--- src/rtl/nn_neuron_mac_seq_if.sv ---
// rtl/nn_neuron_mac_seq_if.sv - input/output handshake and coefficient write bus for the sequential neuron
interface nn_neuron_mac_seq_if #(
  parameter int N_IN  = 6,
  parameter int IN_W  = 9,
  parameter int W_W   = 10,
  parameter int OUT_W = 8
);
  localparam int AW = $clog2(N_IN + 1);

  logic [N_IN*IN_W-1:0] in_vec;
  logic [IN_W-1:0]      in_sub;
  logic                 in_valid;
  logic                 in_ready;
  logic [OUT_W-1:0]     out_data;
  logic                 out_valid;
  logic                 out_ready;
  logic                 w_we;
  logic [AW-1:0]        w_addr;
  logic [W_W-1:0]       w_data;

  modport master (
    output in_vec, in_sub, in_valid, out_ready, w_we, w_addr, w_data,
    input  in_ready, out_data, out_valid
  );

  modport slave (
    input  in_vec, in_sub, in_valid, out_ready, w_we, w_addr, w_data,
    output in_ready, out_data, out_valid
  );
endinterface

--- src/rtl/nn_neuron_mac_seq.sv ---
// rtl/nn_neuron_mac_seq.sv - time-multiplexed neuron: one multiplier, N_IN cycles per result
module nn_neuron_mac_seq #(
  parameter int N_IN  = 6,
  parameter int IN_W  = 9,
  parameter int W_W   = 10,
  parameter int OUT_W = 8,
  parameter int FRAC  = 9,
  parameter int SAT   = 0
) (
  input  logic               clk,
  input  logic               rst_n,
  nn_neuron_mac_seq_if.slave bus
);
  localparam int AW    = $clog2(N_IN + 1);
  localparam int IDX_W = (N_IN > 1) ? $clog2(N_IN) : 1;
  localparam int P_W   = IN_W + W_W;
  // Wrap mode keeps the legacy OUT_W accumulator; saturating mode is wide enough never to overflow
  localparam int ACC_W = (SAT != 0) ? P_W + $clog2(N_IN + 2) : OUT_W;

  typedef enum logic [1:0] {IDLE, BUSY, DONE} state_t;
  state_t state_q, state_d;

  logic signed [W_W-1:0]   w_q [N_IN];
  logic signed [OUT_W-1:0] bias_q;
  logic signed [IN_W-1:0]  x_q [N_IN];
  logic signed [IN_W-1:0]  sub_q;
  logic [IDX_W-1:0]        idx_q;
  logic signed [ACC_W-1:0] acc_q;
  logic [OUT_W-1:0]        out_q;

  logic                    accept;
  logic                    last;
  logic                    coef_wr;
  logic signed [P_W-1:0]   prod;
  logic signed [ACC_W-1:0] term;
  logic signed [ACC_W-1:0] acc_sum;
  logic signed [OUT_W-1:0] result;

  assign accept  = (state_q == IDLE) && bus.in_valid;
  assign last    = (state_q == BUSY) && (idx_q == IDX_W'(N_IN - 1));
  // Coefficients are frozen while a computation is in flight
  assign coef_wr = bus.w_we && (state_q != BUSY);
  assign prod    = P_W'(x_q[idx_q]) * P_W'(w_q[idx_q]);
  assign acc_sum = acc_q + term;
  assign bus.out_data = out_q;

  generate
    if (SAT != 0) begin : g_sat
      localparam int R_W = ACC_W + 2;
      localparam logic signed [R_W-1:0] HI = R_W'((2 ** (OUT_W - 1)) - 1);
      localparam logic signed [R_W-1:0] LO = R_W'(-(2 ** (OUT_W - 1)));
      logic signed [R_W-1:0] wide;

      assign term = ACC_W'(prod >>> FRAC);

      // Full-precision final sum, clamped into the output range
      always_comb begin
        wide = R_W'(acc_sum) + R_W'(bias_q) - R_W'(sub_q);
        if (wide > HI)      result = HI[OUT_W-1:0];
        else if (wide < LO) result = LO[OUT_W-1:0];
        else                result = wide[OUT_W-1:0];
      end
    end else begin : g_wrap
      // Bit-exact with the combinational layers: fixed product slice, modulo arithmetic
      assign term   = prod[FRAC+OUT_W-1:FRAC];
      assign result = acc_sum + bias_q - sub_q[OUT_W-1:0];
    end
  endgenerate

  // State register
  always_ff @(posedge clk or negedge rst_n) begin
    if (!rst_n) state_q <= IDLE;
    else        state_q <= state_d;
  end

  // Next state and handshake outputs: accept, N_IN busy cycles, hold until taken
  always_comb begin
    state_d       = state_q;
    bus.in_ready  = 1'b0;
    bus.out_valid = 1'b0;
    case (state_q)
      IDLE: begin
        bus.in_ready = 1'b1;
        if (bus.in_valid) state_d = BUSY;
      end
      BUSY: if (last) state_d = DONE;
      DONE: begin
        bus.out_valid = 1'b1;
        if (bus.out_ready) state_d = IDLE;
      end
      default: state_d = IDLE;
    endcase
  end

  // Operand capture, multiply-accumulate and result register
  always_ff @(posedge clk or negedge rst_n) begin
    if (!rst_n) begin
      for (int i = 0; i < N_IN; i++) x_q[i] <= '0;
      sub_q <= '0;
      idx_q <= '0;
      acc_q <= '0;
      out_q <= '0;
    end else if (accept) begin
      for (int i = 0; i < N_IN; i++) x_q[i] <= bus.in_vec[i*IN_W +: IN_W];
      sub_q <= bus.in_sub;
      idx_q <= '0;
      acc_q <= '0;
    end else if (state_q == BUSY) begin
      acc_q <= acc_sum;
      idx_q <= last ? '0 : idx_q + 1'b1;
      if (last) out_q <= result;
    end
  end

  // Coefficient register file: weights at 0..N_IN-1, bias at N_IN, higher addresses ignored
  always_ff @(posedge clk or negedge rst_n) begin
    if (!rst_n) begin
      for (int i = 0; i < N_IN; i++) w_q[i] <= '0;
      bias_q <= '0;
    end else if (coef_wr) begin
      if (bus.w_addr == AW'(N_IN))     bias_q <= bus.w_data[OUT_W-1:0];
      else if (bus.w_addr < AW'(N_IN)) w_q[bus.w_addr[IDX_W-1:0]] <= bus.w_data;
    end
  end
endmodule

--- src/flat_wrapper.sv ---
// flat-port wrapper written by rule: the top's interface ports become plain ports
module nn_neuron_mac_seq_flat 
#(
  parameter int N_IN  = 6,
  parameter int IN_W  = 9,
  parameter int W_W   = 10,
  parameter int OUT_W = 8,
  parameter int FRAC  = 9,
  parameter int SAT   = 0
)
  (clk, rst_n, bus_in_vec, bus_in_sub, bus_in_valid, bus_out_ready, bus_w_we, bus_w_addr, bus_w_data, bus_in_ready, bus_out_data, bus_out_valid);
  nn_neuron_mac_seq_if #(.N_IN(N_IN), .IN_W(IN_W), .W_W(W_W), .OUT_W(OUT_W)) bus_i ();
  input  logic clk;
  input  logic rst_n;
  input wire logic [$bits(bus_i.in_vec)-1:0] bus_in_vec;
  input wire logic [$bits(bus_i.in_sub)-1:0] bus_in_sub;
  input wire logic [$bits(bus_i.in_valid)-1:0] bus_in_valid;
  input wire logic [$bits(bus_i.out_ready)-1:0] bus_out_ready;
  input wire logic [$bits(bus_i.w_we)-1:0] bus_w_we;
  input wire logic [$bits(bus_i.w_addr)-1:0] bus_w_addr;
  input wire logic [$bits(bus_i.w_data)-1:0] bus_w_data;
  output wire logic [$bits(bus_i.in_ready)-1:0] bus_in_ready;
  output wire logic [$bits(bus_i.out_data)-1:0] bus_out_data;
  output wire logic [$bits(bus_i.out_valid)-1:0] bus_out_valid;
  assign bus_i.in_vec = bus_in_vec;
  assign bus_i.in_sub = bus_in_sub;
  assign bus_i.in_valid = bus_in_valid;
  assign bus_i.out_ready = bus_out_ready;
  assign bus_i.w_we = bus_w_we;
  assign bus_i.w_addr = bus_w_addr;
  assign bus_i.w_data = bus_w_data;
  assign bus_in_ready = bus_i.in_ready;
  assign bus_out_data = bus_i.out_data;
  assign bus_out_valid = bus_i.out_valid;
  nn_neuron_mac_seq #(.N_IN(N_IN), .IN_W(IN_W), .W_W(W_W), .OUT_W(OUT_W), .FRAC(FRAC), .SAT(SAT)) u_core (.clk(clk), .rst_n(rst_n), .bus(bus_i));
endmodule
--- config.mk ---
export PLATFORM = asap7
export DESIGN_NAME = nn_neuron_mac_seq_flat
export DESIGN_NICKNAME = d
export VERILOG_FILES = /design/src/rtl/nn_neuron_mac_seq_if.sv /design/src/rtl/nn_neuron_mac_seq.sv /design/src/flat_wrapper.sv
export SDC_FILE = /design/constraint.sdc
export NUM_CORES = 1
export LEC_CHECK = 0
export BUFFER_PORTS_ARGS = -buffer_cell BUFx2_ASAP7_75t_R
export CAP_MARGIN = 30
export CORE_MARGIN = 2
export CORE_UTILIZATION = 30
export CORNER = TC
export CTS_CLUSTER_SIZE = 12
export DETAILED_ROUTE_END_ITERATION = 10
export PLACE_DENSITY_LB_ADDON = 0.15
export RECOVER_POWER = 25
export SYNTH_ARGS = -nofsm -noshare
export SYNTH_HDL_FRONTEND = slang
export SYNTH_SLANG_ARGS = --single-unit
--- constraint.sdc ---
# times in ps, capacitances in fF
create_clock -name clk -period 2120 [get_ports clk]
set_input_delay 318 -clock clk [delete_from_list [all_inputs] [get_ports clk]]
set_output_delay 318 -clock clk [all_outputs]
set_load 2 [all_outputs]
=== Word-level counts from Yosys, hierarchy flattened ===
Index checks and enable logic that the tools add are counted.

* Register bits after elaboration: 151
* Word-level logic and storage cells: 69
* Input port bits: 81
* Output and inout bits: 10

* Multipliers: 1
* Order comparisons: 4
* Bitwise gates (word level): 4
* Muxes and demuxes: 20
* Reductions and logical operators: 10
* Equality and inequality tests: 8
* Add/sub/neg operators: 4

{| class="wikitable"
|+ Operators by type and width
! cell !! number
|-
| bitwise mux 60 bit || 1
|-
| binary-select mux 10 bit (select 3 bit) || 1
|-
| demux 10 bit (select 3 bit) || 1
|-
| 2-to-1 mux 10 bit || 3
|-
| binary-select mux 9 bit (select 3 bit) || 1
|-
| 2-to-1 mux 9 bit || 2
|-
| multiplier 9 x 10 -> 17 bit || 1
|-
| adder 8 bit || 2
|-
| 2-to-1 mux 8 bit || 2
|-
| 2-to-1 mux 3 bit || 3
|-
| AND reduction 3 bit || 3
|-
| greater-or-equal comparator 4 bit (second input constant) || 2
|-
| NOT 3 -> 4 bit || 2
|-
| subtractor 8 bit || 1
|-
| == test 3 bit (second input constant) || 2
|-
| 2-to-1 mux 2 bit || 3
|-
| one-hot mux 2 bit (3 select lines) || 1
|-
| logical AND 1 bit || 4
|-
| less-than comparator 4 x 1 -> 1 bit (second input constant) || 1
|-
| inequality test 2 x 1 -> 1 bit (second input constant) || 2
|-
| inequality test 2 bit (second input constant) || 2
|-
| adder 3 x 1 -> 3 bit (second input constant) || 1
|-
| less-than comparator 3 bit (second input constant) || 1
|-
| == test 2 x 1 -> 1 bit (second input constant) || 1
|-
| 6 further kinds || 8
|}

=== Longest topological paths before layout ===
Gate-level depths: netlist of run 1.

* Word-level depth: 8
* Gate-level depth with buffers: 45
* Depth with buffers taken out: 40

=== Worst setup path before layout of run 1 ===
OpenSTA, ideal clock, no wires.

* Path kind: flip-flop to flip-flop
* From: reg u_core.idx_q[0]
* To: reg u_core.out_q[7], in the netlist u_core.bus.out_data[7]
* Path slack: 677.2 ps
* Arrival time: 1421.1 ps
* Clock period less this slack: 1442.8 ps
* Cell stages (with the launch flop): 42
* Setup time: 21.7 ps
* Path buffers: 4
* Cells stage by stage: DFFASRHQNx1 > INVx2 > BUFx2 > BUFx2 > BUFx2 > OA211x2 > AO21x1 > AO32x1 > BUFx2 > NAND2x1 > FAx1 > FAx1 > INVx1 > AND2x2 > FAx1 > XNOR2x2 > OR2x2 > OR3x1 > [6 not listed] > XNOR2x2 > OR2x2 > FAx1 > FAx1 > INVx1 > FAx1 > INVx1 > FAx1 > MAJx2 > MAJx2 > MAJx2 > MAJx2 > XNOR2x2 > OR2x2 > INVx1 > OA211x2 > AOI211x1 > AND4x2

* Word-level cells in the longest chain between the ends: 8
* Elaborated cells between the ends (all ways): 14
* Classes of those cells: add/sub (3); mul (1); eq/ne (1); mux (6); bitwise (1); reduce/logical (2)

{| class="wikitable"
|+ RTL lines
! what !! line !! RTL
|-
| start: declaration || nn_neuron_mac_seq.sv:27 || <nowiki>logic [IDX_W-1:0] idx_q;</nowiki>
|-
| start signal: assignment || nn_neuron_mac_seq.sv:110 || <nowiki>idx_q <= last ? '0 : idx_q + 1'b1;</nowiki>
|-
| NOT 3 -> 4 bit (implied by the code) || nn_neuron_mac_seq.sv:43 || <nowiki>assign prod = P_W'(x_q[idx_q]) * P_W'(w_q[idx_q]);</nowiki>
|-
| binary-select mux 9 bit (select 3 bit) or binary-select mux 10 bit (select 3 bit) (tied branches) || nn_neuron_mac_seq.sv:43 ||
|-
| 2-to-1 mux 9 bit (implied by the code) or 2-to-1 mux 10 bit (tied branches) (2 in series) || nn_neuron_mac_seq.sv:43 ||
|-
| multiplier 9 x 10 -> 17 bit || nn_neuron_mac_seq.sv:43 ||
|-
| adder 8 bit || nn_neuron_mac_seq.sv:44 || <nowiki>assign acc_sum = acc_q + term;</nowiki>
|-
| adder 8 bit || nn_neuron_mac_seq.sv:66 || <nowiki>assign result = acc_sum + bias_q - sub_q[OUT_W-1:0];</nowiki>
|-
| subtractor 8 bit || nn_neuron_mac_seq.sv:66 ||
|-
| end signal: assignment || nn_neuron_mac_seq.sv:111 || <nowiki>if (last) out_q <= result;</nowiki>
|-
| end: declaration || nn_neuron_mac_seq.sv:29 || <nowiki>logic [OUT_W-1:0] out_q;</nowiki>
|}

Parallel ways exist; a longest one is shown, timed or not. The select of a mux whose other input is x is not followed.
A chain may end at the register's enable or synchronous reset.

=== Worst setup path after layout of run 1 ===
* From: reg u_core.idx_q[1]
* To: reg u_core.out_q[7], in the netlist u_core.bus.out_data[7]

Same word-level chain as after synthesis.

==> metrics.md, run 1 <==
| Metric | Value |
|---|---|
| Run status | complete, but fails checks |
| Violated checks | max-slew violations |
| Hpwl dp | 2819 µm |
| GPL Wtd Cong | 0.5370 |
| Initial DRC Count | 330 |
| CTS clk-pin slew, worst paths | 13 ps |
| Layout Skew | 11.86 ps |
| TNS Setup | 0 ps |
| DR DRC count | 0 |
| Post-CTS Setup Inserts | 0 |
| Core area | 554.3 µm² |
| Max-cap violation count | 0 |
| Max-Slew Margin vs Limit | -22.15% |
| Worst skew pair latency | 87 ps |
| Period utilisation layout | 76.04% |
| Synthesis-stage register bit count | 151 |
| Routed wire length | 3864 µm |
| Die Span X | 27.68 µm |
| First-pass GRT wire length | 5960 µm |
| Worst hold slack | 68.52 ps |
| Sink Count | 151 |
| RSZ-0062 raised after global routing | false |
| Worst path required time | 2185 ps |
| Final-report max-slew violation count | 127 |
| Routed Antenna Nets | 0 |
| Setup CP Type | register to register |
| # IOs | 91 |
| Nets@finish | 1622 |
| Post-CTS sizing | 0 |
| Critical-path top delay cell | FAx1 |
| Post-layout util | 34.13% |
| Htree depth | 4 |
| CTS buffer count | 17 |
| IO buf count | 89 |
| Mapped Area | 168.2 µm² |
| Drt via density | 6.764 |
| Worst-Margin Slew | 390.9 ps |
| Element type at the critical path end | register |
| Hold path cells | 2 |
| CP max FO | 64 |
| Die Y-Extent | 27.68 µm |
| FF-to-FF path depth | 38 |
| Pin count of the biggest net entering global routing | 89 |
| N_diodes | 0 |
| Critical Path Max Stage Delay | 117 ps |
| Syn. warnings | 1 |
| Share of post-route cells with drive strength above 1 | 28.00% |
| Critical Path Source Type | register |
| DR pass1 iterations | 5 |
| # rows | 87 |
| Syn avg cell area | 0.1321 µm² |
| Via count | 11200 |
| Total track usage | 6.235% |
| Area added between synthesis and finish | 12.47% |
| Drt wl/cell | 2.333 µm |
| Crit. path cell count | 38 |
| Crit path DAT | 1677 ps |
| Final hold vios | 0 |
| Root Buffer | BUFx8 |
| Fmax | 0.6203 GHz |
| Fin crit period | 1612 ps |
| Overflow after GRT | 0 |
| Hold Crit Class | register to register |
| Seq/Total Area, Yosys | 34.03% |
| Setup violators final | 0 |
| WP buf/inv | 7 |
| Cell variety after synth | 43 |
| Cell family with most CP delay | adder cells |
| Starting Density | 30.35% |
| Syn Inst Count | 1273 |
| TritonCTS clock tree | built |
| Clock tree buffer depth | 2 |
| Die area | 766.2 µm² |
| CTS Hold Buffers Added | 0 |
| CP most frequent cell | FAx1 |
| Vias in the first global route | 10520 |
==> routing by layer <==
| metal | routed length [µm] | track usage, % |
|---|---|---|
| M5 | 122 | 1.717 |
| M2 | 1635 | 14.63 |
| M7 | 0 | 0 |
| M3 | 1878 | 12.10 |
| M4 | 227 | 2.047 |
| M6 | 0 | 0 |
==> cells by family (layout without fill, tap and decap cells) <==
kind of cell / count (synthesis) / count (layout) / share of synthesized area, %
XOR/XNOR: 77 / 77 / 7.341
AND/OR/NAND/NOR: 424 / 424 / 22.56
buffers and inverters: 226 / 285 / 7.358
other: 1 / 151 / 0.02600
flip-flops: 151 / 151 / 34.03
adder cells (fa/ha/maj): 92 / 92 / 10.25
AO/OA/AOI/OAI: 302 / 302 / 18.43
==> metrics by stage <==
stage | setup WS [ps] | instance area (µm²) | cells
floorplan | 677.2 | 174.8 | 1423
global placement | 553.9 | 181.7 | 1624
detailed placement | 546.3 | 181.7 | 1624
CTS | 543.9 | 189.0 | 1655
global route | 445.3 | 189.2 | 1656
finish | 507.9 | 189.2 | 1656
==> final timing paths <==
path                                             start                                 end  slack [ps]
max                        u_core.idx_q[1]$_DFFE_PN0P_  u_core.bus.out_data[7]$_DFFE_PN0P_         508
max in group asynchronous                        rst_n          u_core.x_q[28]$_DFFE_PN0P_        1542
min in group asynchronous                        rst_n           u_core.x_q[5]$_DFFE_PN0P_         300
max reg2reg                u_core.idx_q[1]$_DFFE_PN0P_  u_core.bus.out_data[7]$_DFFE_PN0P_         508
min reg2reg                u_core.acc_q[2]$_DFFE_PN0P_         u_core.acc_q[2]$_DFFE_PN0P_          69
min                        u_core.acc_q[2]$_DFFE_PN0P_         u_core.acc_q[2]$_DFFE_PN0P_          69
==> tightest hold or removal path: stages (launching register included) <==
cell and delay (ps):
DFFASRHQNx1 55, OR3x1 19, OAI21x1 8
==> synth_stat cells, drive strengths merged <==
library cell	instances	area [µm²]
AND2	82	7.173
AND3	29	2.537
AND4	10	1.035
AND5	1	0.1166
AO21	174	15.24
AO211	1	0.2333
AO22	4	0.5249
AO221	6	0.8748
AO31	2	0.4666
AO32	9	1.050
AOI21	4	0.4666
AOI211	5	0.8748
AOI221	1	0.2041
BUF	69	5.482
DFFASRHQN	151	57.24
FA	71	14.49
INV	157	6.896
MAJ	21	2.756
NAND2	89	7.844
NAND3	5	0.8019
NOR2	145	12.68
NOR3	1	0.1604
OA21	23	2.347
OA211	36	4.199
OA22	1	0.1458
OA31	1	0.2187
OA33	2	0.2916
OAI21	32	3.732
OAI22	1	0.1458
OR2	35	3.062
OR3	17	1.487
OR4	9	0.9331
OR5	1	0.1166
TIEHI	1	0.04374
XNOR2	55	8.821
XOR2	22	3.528
==> state kept, by name (all words and copies together), names as in the netlist <==
name	count
u_core.w_q	60
u_core.acc_q	8
u_core.bias_q	8
u_core.bus.out_data	8
u_core.idx_q	3
u_core.x_q	54
u_core.sub_q	8
u_core.state_q	2
==> placed cells by master, fill, tap and decap left out, types with 4 or more instances in the layout <==
cell         instances
TIEHIx1            151
OAI21x1             32
OR2x2               35
BUFx2               91
AND3x1              29
BUFx8                4
FAx1                71
AO22x1               4
OR4x1                8
AND2x2              82
XNOR2x2             55
XOR2x2              22
OR3x1               17
AOI211x1             5
AO32x1               9
DFFASRHQNx1        151
MAJx2               21
AO221x1              6
OA21x2              23
OA211x2             36
BUFx16f             17
AO21x1             173
AND4x1               9
NAND2x1             88
INVx1              155
BUFx10               4
NAND3x1              5
AOI21x1              4
NOR2x1             145
==> layout make-up <==
| cell class | count | area, µm² |
|---|---|---|
| repair buffers | 97 | 7.509 |
| fillers | 2733 | 365.1 |
| clock buffers | 24 | 6.648 |
| inverters | 157 | 6.896 |
| tie cells | 151 | 6.605 |
| well taps | 174 | 5.074 |
| flip-flops and latches | 151 | 57.24 |
| multi-input cells | 895 | 98.56 |
| clock inverters | 7 | 0.6707 |
Power of run 1 is left out: the tool's default activity adds up to more than one toggle a clock period on the data nets, which glitch-free logic cannot reach.
==> run 2, diff against run 1 <==
- clock period: 2120 -> 1330 ps (I/O delays scaled with it)
==> run 2 against run 1 <==
The flow still finishes with violations (max-slew violations); via count increased by 4.0%; first-iteration DRC count decreased by 18%; global-route usage increased by 0.11 points; final cell count increased by 4.8%; core utilization increased by 1.4 points; critical path depth increased by 3; sequential cell count unchanged; die area unchanged; clock skew decreased by 0.64 ps; sequential share of layout area decreased by 1.2 points; worst setup slack got worse by 470 ps; critical path type unchanged; highest routed layer unchanged.
==> metrics.md, run 2 (synthesis gave the netlist of run 1 again) <==
| Metric | Value |
|---|---|
| R2r endpoint | u_core.bus.out_data[7]$_DFFE_PN0P_ |
| Max-Slew Margin vs Limit | -21.95% |
| Fin crit period | 1297 ps |
| Sink Count | 151 |
| Die Y-Extent | 27.68 µm |
| Max-cap violation count | 0 |
| Hold path cells | 2 |
| Final Non-Filler Cells | 1735 |
| GPL Wtd Cong | 0.5562 |
| Worst-Margin Slew | 390.2 ps |
| Post-route cell area | 197.0 µm² |
| Die Span X | 27.68 µm |
| Pin count of the biggest net entering global routing | 80 |
| M2 Wirelength | 1696 µm |
| Critical Path Source Type | register |
| Crit path DAT | 1360 ps |
| Worst Hold Path EP | u_core.acc_q[2]$_DFFE_PN0P_ |
| Hold Crit Class | register to register |
| Crit Reg-Reg Startpoint | u_core.idx_q[1]$_DFFE_PN0P_ |
| Vias in the first global route | 10910 |
| Clock tree buffer depth | 2 |
| CP most frequent cell | FAx1 |
| Min-delay src | u_core.acc_q[2]$_DFFE_PN0P_ |
| Final hold vios | 0 |
| Root Buffer | BUFx8 |
| # IOs | 91 |
| Critical-path top delay cell | FAx1 |
| FF-to-FF path depth | 41 |
| Starting Density | 30.35% |
| Fmax | 0.7712 GHz |
| Max reg flops | 60 |
| Placed instance area | 188.2 µm² |
| Final-report max-slew violation count | 146 |
| Drt via density | 6.715 |
| Routed wire length | 3975 µm |
| DR DRC count | 0 |
| Core area | 554.3 µm² |
| IO buf count | 89 |
| Placed instance count | 1690 |
| Die area | 766.2 µm² |
| Commonest non-fill, non-tap cell in the layout | AO21x1 |
| DR WL M4 | 214 µm |
| # rows | 87 |
| Share of post-route cells with drive strength above 1 | 31.90% |
| Via count | 11650 |
| CP max FO | 15 |
| R2R setup slack | 33 ps |
| Nets@finish | 1700 |
| Highest-count cells in the layout ignoring fill and taps | AO21x1 (172), INVx1 (154), DFFASRHQNx1 (151), TIEHIx1 (151), NOR2x1 (145) |
| Setup violators final | 0 |
| Overflow after GRT | 0 |
| CTS clk-pin slew, worst paths | 13 ps |
| Period utilisation layout | 97.50% |
| Layout Skew | 11.22 ps |
| Total track usage | 6.343% |
| TNS Setup | 0 ps |
| M3 wire length | 1940 µm |
| CTS Hold Buffers Added | 0 |
| Hpwl dp | 2980 µm |
| N_diodes | 0 |
| DR pass1 iterations | 4 |
| Element type at the critical path end | register |
| Run status | complete, but fails checks |
| Setup CP Type | register to register |
| Top Registers | u_core.w_q (60), u_core.x_q (54) |
| Worst skew pair latency | 85 ps |
| Htree depth | 4 |
| Routed Antenna Nets | 0 |
| Worst path required time | 1393 ps |
| Largest register by flop count | u_core.w_q |
| CTS buffer count | 17 |
| Critical Path Max Stage Delay | 57 ps |
| Violated checks | max-slew violations |
| TritonCTS clock tree | built |
| Area added between synthesis and finish | 17.13% |
| Initial DRC Count | 269 |
| RSZ-0062 raised after global routing | true |
| Drt wl/cell | 2.291 µm |
| First-pass GRT wire length | 6088 µm |
## run 2: cell types whose count changed in the layout (fill, tap and decap cells not counted), sizes merged
| cell | change |
|---|---|
| BUF | +77 |
| INV | +2 |
## run 2: per-layer routing
metal,GRT usage [%],vias up,part of all wire (%)
M1,-,4370,-
M2,14.90,6805,43
M3,12.54,386,49
M4,1.776,90,5.4
M5,1.727,0,3.1
M6,0,0,0
M7,0,-,0
## run 2: worst max-delay path by stage
stage | start | endpoint | slack [ps] | cells past startpoint
global placement | u_core.idx_q[1]$_DFFE_PN0P_ | u_core.bus.out_data[7]$_DFFE_PN0P_ | 18 | 39
global route | u_core.idx_q[1]$_DFFE_PN0P_ | u_core.bus.out_data[7]$_DFFE_PN0P_ | -20 | 41
floorplan | u_core.idx_q[0]$_DFFE_PN0P_ | u_core.bus.out_data[7]$_DFFE_PN0P_ | -58 | 41
detailed placement | u_core.idx_q[1]$_DFFE_PN0P_ | u_core.bus.out_data[7]$_DFFE_PN0P_ | 14 | 39
CTS | u_core.idx_q[1]$_DFFE_PN0P_ | u_core.bus.out_data[7]$_DFFE_PN0P_ | 2 | 42
finish | u_core.idx_q[1]$_DFFE_PN0P_ | u_core.bus.out_data[7]$_DFFE_PN0P_ | 33 | 41
## run 2: through the flow
step	util, %	setup WS, ps	hold WS (ps)
after floorplan	-	-57.76	65.90
after global placement	33.95	17.84	68.20
after detailed placement	33.95	13.63	69.56
after CTS	35.42	1.854	69.41
after global routing	35.55	-19.85	72.04
final	35.55	33.24	68.52
## run 2: cell type report
| class | instances | area (µm²) |
|---|---|---|
| fillers | 2782 | 357.3 |
| well taps | 174 | 5.074 |
| flip-flops and latches | 151 | 57.24 |
| inverters | 157 | 6.926 |
| tie cells | 151 | 6.605 |
| clock buffers | 24 | 6.488 |
| clock inverters | 8 | 0.7290 |
| repair inverters | 1 | 0.05832 |
| multi-input cells | 895 | 98.75 |
| repair buffers | 174 | 15.16 |
## run 2: timing repair
| item | in CTS | in global routing |
|---|---|---|
| setup endpoints to repair | 1 | 1 |
| cloned | 2 | 1 |
| pin swaps | 9 | 17 |
| gates resized for setup | 5 | 2 |
| setup buffers | 6 | 3 |
## run 2: worst max-delay path: cells and delay by family, from the launching register on
| kind | cells | cell delay [ps] |
|---|---|---|
| fa+ha+maj | 8 | 317 |
| flops | 1 | 57 |
| compound gates | 10 | 290 |
| xor+xnor | 5 | 188 |
| buf+inv | 7 | 156 |
| simple gates | 11 | 255 |
Power of run 2 is left out for the same reason.
==> run 3, diff against run 2 <==
- clock period: 1330 -> 1615 ps (I/O delays scaled with it)
==> run 3 against run 2 <==
The flow still finishes with violations (max-slew violations); sequential cell count did not move; via count down 2.5%; maximum frequency fell by 13%; worst hold slack worse by 0.69 ps; clock skew increased by 6.0 ps; count of clock-buffer cells in the layout down 1; non-clock buffer count decreased by 67; final cell count fell by 3.9%; die area did not move; critical path depth is 6 lower; routed wire length decreased by 3.2%; global-route usage fell by 0.20 points.
==> metrics.md, run 3 (synthesis gave the netlist of run 1 again) <==
| Metric | Value |
|---|---|
| Run status | complete, but fails checks |
| Pin count of the biggest net entering global routing | 96 |
| Root Buffer | BUFx8 |
| WP buf/inv | 9 |
| Fillers | 2782 |
| Nets@finish | 1632 |
| IO buf count | 89 |
| Via count | 11360 |
| Routed Antenna Nets | 0 |
| CP most frequent cell | FAx1 |
| Initial DRC Count | 319 |
| Top Registers | u_core.w_q (60), u_core.x_q (54) |
| Setup crit start | u_core.idx_q[0]$_DFFE_PN0P_ |
| Die Y-Extent | 27.68 µm |
| Worst skew pair latency | 91 ps |
| Core area | 554.3 µm² |
| Crit Reg-Reg Startpoint | u_core.idx_q[0]$_DFFE_PN0P_ |
| Commonest non-fill, non-tap cell in the layout | AO21x1 |
| Die Span X | 27.68 µm |
| DR WL M4 | 248 µm |
| Post-CTS sizing | 0 |
| Fmax | 0.6706 GHz |
| CTS Hold Buffers Added | 0 |
| R2r endpoint | u_core.bus.out_data[7]$_DFFE_PN0P_ |
| R2R setup slack | 124 ps |
| Pre-CTS setup slack | 122.8 ps |
| TNS Setup | 0 ps |
| Register area | 57.24 µm² |
| # rows | 87 |
| Largest register by flop count | u_core.w_q |
| Crit path DAT | 1559 ps |
| CTS buffer count | 17 |
| Top sig layer | M5 |
| Hold Crit Class | register to register |
| Setup CP Type | register to register |
| Hpwl dp | 2875 µm |
| Starting Density | 30.35% |
| FF-to-FF path depth | 35 |
| GPL Wtd Cong | 0.5425 |
| Fin crit period | 1491 ps |
| TritonCTS clock tree | built |
| Area of the multi-input gates | 98.56 µm² |
| DR DRC count | 0 |
| Clock tree buffer depth | 2 |
| RSZ-0062 raised after global routing | false |
| Element type at the critical path end | register |
| Drt via density | 6.817 |
| Critical-path top delay cell | FAx1 |
| N_diodes | 0 |
| CTS clk-pin slew, worst paths | 13 ps |
| Max reg flops | 60 |
| Drt wl/cell | 2.308 µm |
| Routed wire length | 3847 µm |
| Share of post-route cells with drive strength above 1 | 28.53% |
| Setup violators final | 0 |
| Max-Slew Margin vs Limit | -42.88% |
| Period utilisation layout | 92.34% |
| Total track usage | 6.145% |
| Worst path required time | 1682 ps |
| CP max FO | 27 |
| Violated checks | max-slew violations |
| Worst hold slack | 67.84 ps |
| Sink Count | 151 |
| M3 wire length | 1860 µm |
| First-pass GRT wire length | 5872 µm |
| Vias in the first global route | 10360 |
| Worst Hold Path EP | u_core.acc_q[2]$_DFFE_PN0P_ |
| Layout Skew | 17.23 ps |
| Overflow after GRT | 0 |
| Max-cap violation count | 0 |
| Htree depth | 4 |
| Worst-Margin Slew | 457.2 ps |
| Setup WS post-layout | 123.8 ps |
| Cell family with most CP delay | adder cells |
| DR pass1 iterations | 4 |
| Final-report max-slew violation count | 96 |
| Critical Path Max Stage Delay | 124 ps |
| Final hold vios | 0 |
| M2 Wirelength | 1610 µm |
| # IOs | 91 |
| Area added between synthesis and finish | 12.67% |
| Hold path cells | 2 |
| Die area | 766.2 µm² |
| Post-CTS Setup Inserts | 0 |
| Critical Path Source Type | register |
| Highest-count cells in the layout ignoring fill and taps | AO21x1 (173), INVx1 (155), DFFASRHQNx1 (151), TIEHIx1 (151), NOR2x1 (145) |
| Min-delay src | u_core.acc_q[2]$_DFFE_PN0P_ |
-- run 3: cell count changes in the layout (fill, tap and decap cells not counted), moves of 3 or more --
cell    previous run  this run
BUFx2             91        94
BUFx3             66        15
BUFx6f            11         2
BUFx8              5         2
-- run 3: per-layer routing --
layer	GRT usage [%]	vias up
M7	0	-
M6	0	0
M5	1.789	0
M4	1.876	100
M3	11.92	437
M2	14.47	6594
M1	-	4233
-- run 3: area by class of cell --
class | instances | share of cell area, %
Clock buffer | 23 | 3.154
Clock inverter | 9 | 0.5385
Inverter | 157 | 3.638
Multi-Input combinational cell | 895 | 52.00
Sequential cell | 151 | 30.20
Tap cell | 174 | 2.677
Tie cell | 151 | 3.485
Timing Repair Buffer | 107 | 4.308
-- run 3: worst max-delay path by stage --
stage	endpoint	slack [ps]	cells after the start
floorplan	u_core.bus.out_data[7]$_DFFE_PN0P_	172	41
global placement	u_core.bus.out_data[7]$_DFFE_PN0P_	134	35
detailed placement	u_core.bus.out_data[7]$_DFFE_PN0P_	123	35
CTS	u_core.bus.out_data[7]$_DFFE_PN0P_	123	35
global route	u_core.bus.out_data[7]$_DFFE_PN0P_	39	35
finish	u_core.bus.out_data[7]$_DFFE_PN0P_	124	35
-- run 3: through the flow --
step           utilization (%)  std cells  cell area [µm²]
6_report                 34.19       1667            189.5
3_3_place_gp             32.95       1635            182.6
5_1_grt                  34.19       1667            189.5
4_1_cts                  34.21       1667            189.6
2_1_floorplan                -       1423            174.8
3_5_place_dp             32.95       1635            182.6
-- run 3: worst reg2reg max path: cells and delay by family (launching register included) --
family | cells | stage delay [ps]
XOR/XNOR | 3 | 107
buffers and inverters | 9 | 278
AO/OA/AOI/OAI | 6 | 218
flip-flops | 1 | 63
AND/OR/NAND/NOR | 4 | 124
adder cells (fa/ha/maj) | 13 | 678
Power of run 3 is left out for the same reason.
